`src/rtl/rtmq_alu_mc_if.sv`:
```
// Instruction/result bundle of the RTMQ multi-cycle ALU.
// Handshake: an instruction transfers on a rising clk edge where in_vld and
// in_rdy are both 1. The sender holds in_opc/in_rda/in_r0/in_r1/in_inv
// stable while in_vld is 1. in_rdy never depends on in_vld. out_vld is a
// one-cycle pulse with no back-pressure, and out_* read as zero when it is 0.
interface rtmq_alu_mc_if #(
   parameter int W_REG = 32,
   parameter int W_ADR = 8
);
   logic             in_vld;
   logic             in_rdy;
   logic [3:0]       in_opc;
   logic [W_ADR-1:0] in_rda;
   logic [W_REG-1:0] in_r0;
   logic [W_REG-1:0] in_r1;
   logic             in_inv;
   logic             out_vld;
   logic [W_REG-1:0] out_res;
   logic [W_REG-1:0] out_msk;
   logic [W_ADR-1:0] out_rda;
   logic             out_ovf;
   logic             busy;

   modport master (
      output in_vld, in_opc, in_rda, in_r0, in_r1, in_inv,
      input  in_rdy, out_vld, out_res, out_msk, out_rda, out_ovf, busy
   );

   modport slave (
      input  in_vld, in_opc, in_rda, in_r0, in_r1, in_inv,
      output in_rdy, out_vld, out_res, out_msk, out_rda, out_ovf, busy
   );
endinterface

```
`src/rtl/rtmq_alu_mc.sv`:
```
// RTMQ ALU: two-stage pipeline for single-cycle opcodes plus an iterative
// shift-add multiplier (one product bit per cycle) that stalls the input.
// Results leave as (res & mask, ~mask, rda) so the register file writes
// RD <= out_res | (RD & out_msk).
module rtmq_alu_mc #(
   parameter int W_REG  = 32,
   parameter int W_ADR  = 8,
   parameter int MUL_EN = 1
) (
   input  logic                clk,
   input  logic                rst_n,
   rtmq_alu_mc_if.slave        bus,
   output logic [1:0]          mul_state
);
   localparam int SH = $clog2(W_REG);

   localparam logic [3:0] OP_ADD = 4'h0, OP_AND = 4'h1, OP_XOR = 4'h2, OP_CLU = 4'h3;
   localparam logic [3:0] OP_CLS = 4'h4, OP_CEQ = 4'h5, OP_SGN = 4'h6, OP_SNE = 4'h7;
   localparam logic [3:0] OP_SMK = 4'h8, OP_MOV = 4'h9, OP_SLL = 4'hA, OP_SLA = 4'hB;
   localparam logic [3:0] OP_SLC = 4'hC, OP_REV = 4'hD, OP_MUL = 4'hE, OP_MLH = 4'hF;

   localparam logic [SH-1:0] CNT_LAST = SH'(W_REG - 1);

   typedef enum logic [1:0] {
      ST_IDLE = 2'd0,
      ST_RUN  = 2'd1,
      ST_DONE = 2'd2
   } mul_st_t;

   mul_st_t            state;
   logic               rdy_q;
   logic               busy_q;
   logic               accept;
   logic               in_is_mul;

   // stage 0: accepted single-cycle instruction
   logic               s0_vld;
   logic [3:0]         s0_opc;
   logic [W_ADR-1:0]   s0_rda;
   logic [W_REG-1:0]   s0_r0;
   logic [W_REG-1:0]   s0_r1;
   logic               s0_inv;

   // multiplier datapath: prod holds {partial high word, remaining multiplier bits}
   logic [W_REG-1:0]   mcand;
   logic [2*W_REG-1:0] prod;
   logic [SH-1:0]      cnt;
   logic               mul_hi;
   logic [W_ADR-1:0]   mul_rda;
   logic [W_REG:0]     mul_part;
   logic [W_REG-1:0]   mul_res;
   logic               mul_ovf;

   // single-cycle ALU result
   logic [W_REG-1:0]   alu_val;
   logic [W_REG-1:0]   alu_keep;
   logic               alu_ovf;
   logic               alu_wr;
   logic [W_REG-1:0]   add_sum;
   logic               add_ovf;
   logic               cmp_u;
   logic               cmp_s;
   logic [W_REG-1:0]   rev_r0;

   // shifter: left by s, or right by W_REG-s when r1 MSB is set
   logic [SH-1:0]      sh_s;
   logic               sh_left;
   logic [SH:0]        sh_amt;
   logic [W_REG-1:0]   sh_fill;
   logic [2*W_REG-1:0] sh_lv;
   logic [2*W_REG-1:0] sh_rv;
   logic [W_REG-1:0]   sh_res;

   // output registers
   logic               ovld_q;
   logic [W_REG-1:0]   ores_q;
   logic [W_REG-1:0]   omsk_q;
   logic [W_ADR-1:0]   orda_q;
   logic               oovf_q;

   // multiply opcodes only take the iterative path when the multiplier exists
   assign in_is_mul = (MUL_EN != 0) && (bus.in_opc[3:1] == 3'b111);
   assign accept    = bus.in_vld & rdy_q;

   // capture single-cycle instructions into stage 0
   always_ff @(posedge clk) begin
      if (!rst_n) begin
         s0_vld <= 1'b0;
         s0_opc <= '0;
         s0_rda <= '0;
         s0_r0  <= '0;
         s0_r1  <= '0;
         s0_inv <= 1'b0;
      end else begin
         s0_vld <= accept & ~in_is_mul;
         if (accept & ~in_is_mul) begin
            s0_opc <= bus.in_opc;
            s0_rda <= bus.in_rda;
            s0_r0  <= bus.in_r0;
            s0_r1  <= bus.in_r1;
            s0_inv <= bus.in_inv;
         end
      end
   end

   assign mul_part = {1'b0, prod[2*W_REG-1:W_REG]} + (prod[0] ? {1'b0, mcand} : '0);
   assign mul_res  = mul_hi ? prod[2*W_REG-1:W_REG] : prod[W_REG-1:0];
   assign mul_ovf  = ~mul_hi & (|prod[2*W_REG-1:W_REG]);

   // multiplier FSM; also owns in_rdy so the input stalls from accept to DONE
   always_ff @(posedge clk) begin
      if (!rst_n) begin
         state   <= ST_IDLE;
         rdy_q   <= 1'b0;
         busy_q  <= 1'b0;
         mcand   <= '0;
         prod    <= '0;
         cnt     <= '0;
         mul_hi  <= 1'b0;
         mul_rda <= '0;
      end else begin
         case (state)
            ST_IDLE: begin
               rdy_q <= 1'b1;
               if (accept && in_is_mul) begin
                  mcand   <= bus.in_r0;
                  prod    <= {{W_REG{1'b0}}, bus.in_r1};
                  cnt     <= '0;
                  mul_hi  <= bus.in_opc[0];
                  mul_rda <= bus.in_rda;
                  rdy_q   <= 1'b0;
                  busy_q  <= 1'b1;
                  state   <= ST_RUN;
               end
            end
            ST_RUN: begin
               prod <= {mul_part, prod[W_REG-1:1]};
               cnt  <= cnt + 1'b1;
               if (cnt == CNT_LAST) begin
                  busy_q <= 1'b0;
                  state  <= ST_DONE;
               end
            end
            ST_DONE: begin
               rdy_q <= 1'b1;
               state <= ST_IDLE;
            end
            default: state <= ST_IDLE;
         endcase
      end
   end

   assign add_sum = s0_r0 + s0_r1;
   assign add_ovf = (s0_r0[W_REG-1] == s0_r1[W_REG-1]) && (add_sum[W_REG-1] != s0_r0[W_REG-1]);
   assign cmp_u   = s0_r0 < s0_r1;
   assign cmp_s   = $signed(s0_r0) < $signed(s0_r1);

   assign sh_s    = s0_r1[SH-1:0];
   assign sh_left = ~s0_r1[W_REG-1];
   assign sh_amt  = (SH+1)'(W_REG) - {1'b0, sh_s};
   assign sh_lv   = {s0_r0, sh_fill} << sh_s;
   assign sh_rv   = {sh_fill, s0_r0} >> sh_amt;
   assign sh_res  = sh_left ? sh_lv[2*W_REG-1:W_REG] : sh_rv[W_REG-1:0];

   // bits shifted in: SLC recirculates r0, SLA sign-fills only on right shifts
   always_comb begin
      sh_fill = '0;
      case (s0_opc)
         OP_SLL:  sh_fill = {W_REG{s0_inv}};
         OP_SLC:  sh_fill = s0_r0;
         default: sh_fill = sh_left ? '0 : {W_REG{s0_r0[W_REG-1]}};
      endcase
   end

   // bit-order reversal of r0
   always_comb begin
      rev_r0 = '0;
      for (int i = 0; i < W_REG; i++) rev_r0[i] = s0_r0[W_REG-1-i];
   end

   // single-cycle opcode decode; MUL/MLH land here only without a multiplier
   always_comb begin
      alu_val  = '0;
      alu_keep = '1;
      alu_ovf  = 1'b0;
      alu_wr   = 1'b1;
      case (s0_opc)
         OP_ADD, OP_MUL, OP_MLH: begin
            alu_val = s0_inv ? -add_sum : add_sum;
            alu_ovf = add_ovf;
         end
         OP_AND: alu_val = s0_inv ? ~(s0_r0 & s0_r1) : (s0_r0 & s0_r1);
         OP_XOR: alu_val = s0_inv ? ~(s0_r0 ^ s0_r1) : (s0_r0 ^ s0_r1);
         OP_CLU: alu_val = {W_REG{cmp_u ^ s0_inv}};
         OP_CLS: alu_val = {W_REG{cmp_s ^ s0_inv}};
         OP_CEQ: alu_val = {W_REG{(s0_r0 == s0_r1) ^ s0_inv}};
         OP_SGN: alu_val = s0_r1[W_REG-1] ? -s0_r0 : s0_r0;
         OP_SNE: begin
            alu_val = s0_r0;
            if (!(s0_r1[W_REG-1] ^ s0_inv)) begin
               alu_keep = '0;
               alu_wr   = 1'b0;
            end
         end
         OP_SMK: begin
            alu_val  = s0_r0;
            alu_keep = s0_r1;
         end
         OP_MOV: alu_val = s0_inv ? ~s0_r1 : s0_r1;
         OP_SLL, OP_SLA, OP_SLC: alu_val = sh_res;
         OP_REV: alu_val = rev_r0;
         default: alu_val = '0;
      endcase
   end

   // result register: multiplier DONE and stage 0 never coincide because in_rdy is low
   always_ff @(posedge clk) begin
      if (!rst_n) begin
         ovld_q <= 1'b0;
         ores_q <= '0;
         omsk_q <= '0;
         orda_q <= '0;
         oovf_q <= 1'b0;
      end else if (state == ST_DONE) begin
         ovld_q <= 1'b1;
         ores_q <= mul_res;
         omsk_q <= '0;
         orda_q <= mul_rda;
         oovf_q <= mul_ovf;
      end else if (s0_vld) begin
         ovld_q <= 1'b1;
         ores_q <= alu_val & alu_keep;
         omsk_q <= ~alu_keep;
         orda_q <= alu_wr ? s0_rda : '0;
         oovf_q <= alu_ovf;
      end else begin
         ovld_q <= 1'b0;
         ores_q <= '0;
         omsk_q <= '0;
         orda_q <= '0;
         oovf_q <= 1'b0;
      end
   end

   assign bus.in_rdy  = rdy_q;
   assign bus.busy    = busy_q;
   assign bus.out_vld = ovld_q;
   assign bus.out_res = ores_q;
   assign bus.out_msk = omsk_q;
   assign bus.out_rda = orda_q;
   assign bus.out_ovf = oovf_q;
   assign mul_state   = state;
endmodule

```
`src/flat_wrapper.sv`:
```
// flat-port wrapper written by rule: the top's interface ports become plain ports
module rtmq_alu_mc_flat 
#(
   parameter int W_REG  = 32,
   parameter int W_ADR  = 8,
   parameter int MUL_EN = 1
)
  (clk, rst_n, mul_state, bus_in_vld, bus_in_opc, bus_in_rda, bus_in_r0, bus_in_r1, bus_in_inv, bus_in_rdy, bus_out_vld, bus_out_res, bus_out_msk, bus_out_rda, bus_out_ovf, bus_busy);
  rtmq_alu_mc_if #(.W_REG(W_REG), .W_ADR(W_ADR)) bus_i ();
  input  logic clk;
  input  logic rst_n;
  output logic [1:0] mul_state;
  input wire logic [$bits(bus_i.in_vld)-1:0] bus_in_vld;
  input wire logic [$bits(bus_i.in_opc)-1:0] bus_in_opc;
  input wire logic [$bits(bus_i.in_rda)-1:0] bus_in_rda;
  input wire logic [$bits(bus_i.in_r0)-1:0] bus_in_r0;
  input wire logic [$bits(bus_i.in_r1)-1:0] bus_in_r1;
  input wire logic [$bits(bus_i.in_inv)-1:0] bus_in_inv;
  output wire logic [$bits(bus_i.in_rdy)-1:0] bus_in_rdy;
  output wire logic [$bits(bus_i.out_vld)-1:0] bus_out_vld;
  output wire logic [$bits(bus_i.out_res)-1:0] bus_out_res;
  output wire logic [$bits(bus_i.out_msk)-1:0] bus_out_msk;
  output wire logic [$bits(bus_i.out_rda)-1:0] bus_out_rda;
  output wire logic [$bits(bus_i.out_ovf)-1:0] bus_out_ovf;
  output wire logic [$bits(bus_i.busy)-1:0] bus_busy;
  assign bus_i.in_vld = bus_in_vld;
  assign bus_i.in_opc = bus_in_opc;
  assign bus_i.in_rda = bus_in_rda;
  assign bus_i.in_r0 = bus_in_r0;
  assign bus_i.in_r1 = bus_in_r1;
  assign bus_i.in_inv = bus_in_inv;
  assign bus_in_rdy = bus_i.in_rdy;
  assign bus_out_vld = bus_i.out_vld;
  assign bus_out_res = bus_i.out_res;
  assign bus_out_msk = bus_i.out_msk;
  assign bus_out_rda = bus_i.out_rda;
  assign bus_out_ovf = bus_i.out_ovf;
  assign bus_busy = bus_i.busy;
  rtmq_alu_mc #(.W_REG(W_REG), .W_ADR(W_ADR), .MUL_EN(MUL_EN)) u_core (.clk(clk), .rst_n(rst_n), .bus(bus_i), .mul_state(mul_state));
endmodule
```
`config.mk`:
```
export PLATFORM = ihp-sg13g2
export DESIGN_NAME = rtmq_alu_mc_flat
export DESIGN_NICKNAME = d
export VERILOG_FILES = /design/src/rtl/rtmq_alu_mc_if.sv /design/src/rtl/rtmq_alu_mc.sv /design/src/flat_wrapper.sv
export SDC_FILE = /design/constraint.sdc
export NUM_CORES = 2
export LEC_CHECK = 0
export BUFFER_PORTS_ARGS = -buffer_cell sg13g2_buf_2
export CORE_MARGIN = 24
export CORE_UTILIZATION = 35
export DETAILED_ROUTE_END_ITERATION = 10
export MAX_ROUTING_LAYER = Metal4
export SETUP_SLACK_MARGIN = 0.15
export SLEW_MARGIN = 20
export SYNTH_ARGS = -nofsm -noshare
export SYNTH_HDL_FRONTEND = slang
export SYNTH_SLANG_ARGS = --single-unit
```
`constraint.sdc`:
```
create_clock -name clk -period 3.7 [get_ports clk]
set_input_delay 0.185 -clock clk [delete_from_list [all_inputs] [get_ports clk]]
set_output_delay 0.185 -clock clk [all_outputs]
set_load 0.1 [all_outputs]
```
# Word level (Yosys, flattened, before mapping)
# Cells that the tools add are included.
word_totals:
  latch_bits: 0
  romBits: 0
  wordCells: 123
  ff_bits: 266
  mem_bits_rw: 0
  memories: 0
  inputBits: 80
op_classes:
  div_mod_pow: 0
  order_cmp: 2
  n_reduce_logical: 15
  n_bitwise: 18
  shifts: 2
  eq_ne: 24
  addsub: 6
  mux: 37
  multipliers: 0
ops:
  columns: ["cell", "n"]
  rows:
  - ["32-bit two-way mux", 12]
  - ["32-bit case mux with 11 select lines", 1]
  - ["32-bit inverter", 4]
  - ["32-bit case mux with 2 select lines", 2]
  - ["64-bit case mux with 2 select lines", 1]
  - ["32-bit AND", 2]
  - ["32-bit < comparator", 2]
  - ["64-bit two-way mux", 1]
  - ["32-bit negation", 2]
  - ["64-bit by 5-bit << shifter with 64-bit output", 1]
  - ["64-bit by 6-bit >> shifter with 32-bit output", 1]
  - ["32-bit by 33-bit adder with 33-bit output", 1]
  - ["32-bit adder", 1]
  - ["32-bit equality test", 1]
  - ["4-bit equality test, second input constant", 8]
  - ["32-bit OR reduction", 1]
  - ["32-bit bitwise XOR", 1]
  - ["8-bit two-way mux", 3]
  - ["4-bit by 3-bit equality test with 1-bit output, second input constant", 4]
  - ["1-bit two-way mux", 10]
  - ["5-bit case mux with 2 select lines", 1]
  - ["3-bit OR reduction", 3]
  - ["4-bit by 2-bit equality test with 1-bit output, second input constant", 2]
  - ["2-bit AND reduction", 3]
  - ["other kinds (23)", 36]

# Depth between registers and ports, before layout
depth:
  ltp_word: 8
  ltp_mapped: 26

# Worst setup path before layout
# OpenSTA, ideal clock, no wires.
synth_path:
  kind: "register -> register"
  start: "register u_core.s0_r1[0]"
  end: "register u_core.ores_q[31] (netlist: u_core.bus.out_res[31])"
  arrival_time_ns: 2.762
  stages_incl_launch_ff: 24
  setup_time_ns: 0.138
  slack_ns: 0.799
  t_required_ns: 3.562
  path_cell_list: "dfrbpq_1 > buf_16 > a22oi_1 > buf_4 > or2_1 > buf_4 > a221oi_1 > nand3_1 > buf_4 > a221oi_1 > or3_1 > buf_8 > nand3b_1 > a221oi_1 > nand2_2 > a221oi_1 > buf_2 > and4_1 > buf_2 > nand2b_2 > and4_1 > or3_1 > nand3_1 > a221oi_1"
synth_between:
  elab_chain_cells: 7
  elab_cells_between_ends: 17
  cone_classes: "add/sub (3); order compare (2); eq/ne (1); shift (2); mux (5); bitwise (4)"
synth_lines:
  columns: ["item", "line", "source"]
  rows:
  - ["start, declared", "rtmq_alu_mc.sv:41", "logic [W_REG-1:0] s0_r1;"]
  - ["start signal, assigned", "rtmq_alu_mc.sv:100", "s0_r1 <= bus.in_r1;"]
  - ["32-bit adder / 6-bit by 5-bit subtractor with 6-bit output (equally long branches)", "rtmq_alu_mc.sv:153, rtmq_alu_mc.sv:160", null]
  - ["32-bit negation / 64-bit by 6-bit >> shifter with 32-bit output (equally long branches)", "rtmq_alu_mc.sv:189, rtmq_alu_mc.sv:162", null]
  - ["32-bit two-way mux (on tied branches)", "rtmq_alu_mc.sv:189, rtmq_alu_mc.sv:163", null]
  - ["32-bit case mux with 11 select lines *", "rtmq_alu_mc.sv:187", "case (s0_opc)"]
  - ["32-bit AND *", "rtmq_alu_mc.sv:232", "ores_q <= alu_val & alu_keep;"]
  - ["32-bit two-way mux *", "rtmq_alu_mc.sv:230", "end else if (s0_vld) begin"]
  - ["32-bit two-way mux *", "rtmq_alu_mc.sv:224", "end else if (state == ST_DONE) begin"]
  - ["end signal, assigned", "rtmq_alu_mc.sv:226", "ores_q <= mul_res;"]
  - ["end signal, assigned", "rtmq_alu_mc.sv:232", null]
  - ["end, declared", "rtmq_alu_mc.sv:76", "logic [W_REG-1:0] ores_q;"]
# Every way passes the cells marked *; elsewhere a longest branch is shown, timed or not.
# A chain may end at the register's enable or synchronous reset.

# Final worst setup path
layout_path:
  start: "register u_core.s0_r1[1]"
  end: "register u_core.ores_q[0] (netlist: u_core.bus.out_res[0])"
layout_between:
  elab_chain_cells: 7
  elab_cells_between_ends: 14
  cone_classes: "add/sub (1); order compare (2); eq/ne (1); shift (2); mux (4); bitwise (4)"
layout_lines:
  columns: ["item", "line", "source"]
  rows:
  - ["6-bit by 5-bit subtractor with 6-bit output", "rtmq_alu_mc.sv:160", "assign sh_amt = (SH+1)'(W_REG) - {1'b0, sh_s};"]
  - ["64-bit by 6-bit >> shifter with 32-bit output", "rtmq_alu_mc.sv:162", "assign sh_rv = {sh_fill, s0_r0} >> sh_amt;"]
  - ["32-bit two-way mux", "rtmq_alu_mc.sv:163", "assign sh_res = sh_left ? sh_lv[2*W_REG-1:W_REG] : sh_rv[W_REG-1:0];"]
  - ["32-bit case mux with 11 select lines *", "rtmq_alu_mc.sv:187", null]
  - ["32-bit AND *", "rtmq_alu_mc.sv:232", null]
  - ["32-bit two-way mux *", "rtmq_alu_mc.sv:230", null]
  - ["32-bit two-way mux *", "rtmq_alu_mc.sv:224", null]
# Marks and branches as above.

==> flow_summary_export.csv <==
group,metric,value,unit
critical_path,crit_family,"compound AO/OA/AOI/OAI gates",
critical_path,critPathMaxStageDelay,310,ps
power,p_seq_frac,0.483,
synthesis,ys_warn_count,1,
placement,placed_cells,4089,
timing,tightest_slew,650,ps
placement,dp_hpwl,117000,um
route,vias,28100,
critical_path,worst_setup_path_start_kind,"flip-flop",
power,power,0.00836,W
placement,dp_slack,212,ps
power,combPwrFrac,0.166,
timing,maxSlewViolCount,0,
clock_tree,clk_path_buf_depth,3,
route,post_drt_wl_per_cell,34.0,um
power,switchingPower,0.00189,W
critical_path,crit_arrival,3520,ps
cells_and_area,nNetsFinal,4230,
synthesis,avgSynthCellArea,12.8,sq um
critical_path,critPathBufInv,4,
route,drt_pass1_iterations,5,
timing,fin_setup_tns,0,ps
global_route,grt_max_degree,9,
critical_path,cp_data_required_time,3850,ps
run_status,status,"complete, no violations",
timing,finalHoldViolCount,0,
clock_tree,h-tree-depth,3,
global_route,grt_pass1_wl,204000,um
critical_path,crit_chain,"buf_1 -> inv_1 -> nand2_1 -> a221oi_1 -> o21ai_1 -> a221oi_1 -> o21ai_1 -> a221oi_1 -> a21o_1 -> o21ai_1 -> a21oi_1 -> nor2b_1 -> mux2_1 -> nor4_1 -> buf_1 -> buf_1 -> a21oi_2 -> a21oi_1 -> nor2_1",
cells_and_area,mostFrequentLayoutCell,"buf_1",
critical_path,cp_max_fo,5,
route,via_per_inst,6.76,
timing,fanout_violations,0,
cells_and_area,final_cell_mix,"buf_1, nand2_1, a21oi_1, o21ai_1, nor2_1",
timing,finClkSkew,19.0,ps
floorplanning,num_rows,96,
cells_and_area,syn2layout_area_growth,11.1,%
timing,setup_slack,333,ps
clock_tree,clkSinkCount,266,
synthesis,yosysTopAreaCell,"dfrbpq_1",
critical_path,crit_type,"reg -> reg",
power,p_int,0.00647,W
clock_tree,worstSkewPairLatency,290,ps
route,routed_wl,141000,um
floorplanning,start_util,0.356,
route,antenna_left,0,
floorplanning,tapCellCount,0,
floorplanning,fp.dieW,417,um
floorplanning,core-area,134000,sq um
global_route,grtUsageTotal,0.142,
power,powerDensity,158,nW/um^2
global_route,antenna_found_initial,0,
power,p_sw_frac,0.226,
clock_tree,tritoncts,"done",
global_route,grt-ovfl-total,0,
power,clkPwrFrac,0.351,
synthesis,ys_types,38,
route,drt_iter0_drc,2520,
global_route,grt_pass1_vias,26600,
synthesis,ys_top_cells_by_area,"dfrbpq_1, mux2_1, a21oi_1",
min_path,hold_path_class,"in -> reg",
timing,setup_viol,0,
floorplanning,io_pins,158,
synthesis,syn-instance-count,3708,
timing,period_share,0.910,
synthesis,seq_area_frac_synth,0.274,
timing,rsz0062_at_grt,"false",
clock_tree,root_buffer,"buf_16",
critical_path,critPathCaptureType,"flip-flop",
critical_path,cpMaxStageDelayCell,"nor4_1",
clock_tree,cts.clk_slew.worst_paths,20,ps
route,remaining_drc_errors,0,
cells_and_area,drive_gt1_frac,0.0575,
floorplanning,die-area,173000,sq um
clock_tree,numCtsBuffers,43,
cells_and_area,final_area,52800,sq um
power,ir_drop,0.00494,V
cells_and_area,layoutNonFillerInstCount,4155,
job,cap_violations,0,
synthesis,ys_seq_elements,266,
synthesis,synth_top_area_share,0.274,
timing,timing.fmax,297,MHz
cells_and_area,antenna-diode-count,0,
synthesis,ys.flop_type,"dfrbpq_1",
placement,place_area,50300,sq um
power,p_leak,5240,nW
placement,gp_congestion,0.719,
synthesis,synth_area,47500,sq um
placement,io_buffers,157,
floorplanning,die_h,417,um
timing,period_needed,3370,ps
cells_and_area,fillCellCount,8653,
timing,slew_headroom,0.741,
## power by group through the flow
| stage | Combinational [W] | Clock, W | Sequential (W) |
|---|---|---|---|
| after floorplan | 0.000954 | 0 | 0.00406 |
| after global placement | 0.00133 | 0 | 0.00406 |
| after detailed placement | 0.00133 | 0 | 0.00407 |
| after CTS | 0.00134 | 0.00295 | 0.00403 |
| after global routing | 0.00149 | 0.00306 | 0.00404 |
| final | 0.00139 | 0.00294 | 0.00403 |
## worst reg2reg max path, stage delays in order, from the launching register on
cell      delay, ps
dfrbpq_1        230
buf_1           140
inv_1            90
nand2_1          70
a221oi_1        250
o21ai_1         110
a221oi_1        240
o21ai_1         120
a221oi_1        180
a21o_1          150
o21ai_1          50
a21oi_1         220
nor2b_1         120
mux2_1          150
nor4_1          310
buf_1           230
buf_1           210
a21oi_2         160
a21oi_1         150
nor2_1           70
## sequential cells by signal (all words and copies together), names as in the netlist
signal              count
u_core.prod            64
u_core.bus.out_msk     32
u_core.bus.out_res     32
u_core.mcand           32
u_core.s0_r0           32
u_core.s0_r1           32
u_core.bus.out_rda      8
u_core.mul_rda          8
u_core.s0_rda           8
u_core.cnt              5
u_core.s0_opc           4
u_core.mul_state        2
u_core.bus.busy         1
u_core.bus.in_rdy       1
u_core.bus.out_ovf      1
u_core.bus.out_vld      1
u_core.mul_hi           1
u_core.s0_inv           1
u_core.s0_vld           1
## path summary, 6_finish.rpt
kind / startpoint / end / slack (ps) / cells after the start
setup / recovery: u_core.s0_r1[1]$_SDFFE_PN0P_ / u_core.bus.out_res[0]$_SDFF_PN0_ / 330 / 19
hold / removal: bus_in_rda[3] / u_core.mul_rda[3]$_SDFFE_PN0P_ / 90 / 3
setup reg to reg: u_core.s0_r1[1]$_SDFFE_PN0P_ / u_core.bus.out_res[0]$_SDFF_PN0_ / 330 / 19
hold reg to reg: u_core.s0_rda[0]$_SDFFE_PN0P_ / u_core.bus.out_rda[0]$_SDFF_PN0_ / 300 / 2
## layout make-up
| cell class | instances | area, sq um | area share |
|---|---|---|---|
| clock buffer | 50 | 2270 | 0.0430 |
| inverter | 82 | 446 | 0.00845 |
| multi-input combinational | 2866 | 30300 | 0.573 |
| sequential | 266 | 13000 | 0.247 |
| tie | 266 | 1930 | 0.0366 |
| timing repair buffer | 625 | 4860 | 0.0920 |
## cells in the mapped netlist, types with 82 or more instances
cell type and instances:
nand2b_1 93, a21oi_1 412, nand3_1 100, nor3_1 91, and2_1 140, inv_1 82, o21ai_1 362, nor2_1 333
nand2_1 425, dfrbpq_1 266, buf_1 439, a221oi_1 92, mux2_1 272, xnor2_1 116
## cells by family (layout without fill, tap and decap cells)
kind of cell,count (synthesis),count (layout),share of synthesized area
simple gates,1402,1402,0.248
compound gates,983,983,0.205
buf+inv,575,757,0.0901
mux,304,304,0.129
flops,266,266,0.274
xor+xnor,177,177,0.0541
other cells,1,266,0.000153
## stage by stage
stage	hold slack, ps	utilization
5_1_grt	3.23	0.395
2_1_floorplan	282	-
3_5_place_dp	298	0.377
4_1_cts	40.7	0.394
3_3_place_gp	293	0.377
6_report	85.1	0.395
## what timing repair did
item | in CTS | in global routing
setup buffers | 0 | 16
gates resized for setup | 0 | 8
endpoints found under the setup margin | 0 | 21
hold buffers | 0 | 0
## metal layers
metal	routed length (um)	up-vias	track usage
Metal4	11500	0	0.00508
Metal2	64600	12900	0.241
Metal1	-	13600	-
Metal3	65300	1547	0.172
Metal5	0	-	-
No activity file was read; power rests on OpenSTA's default activity.
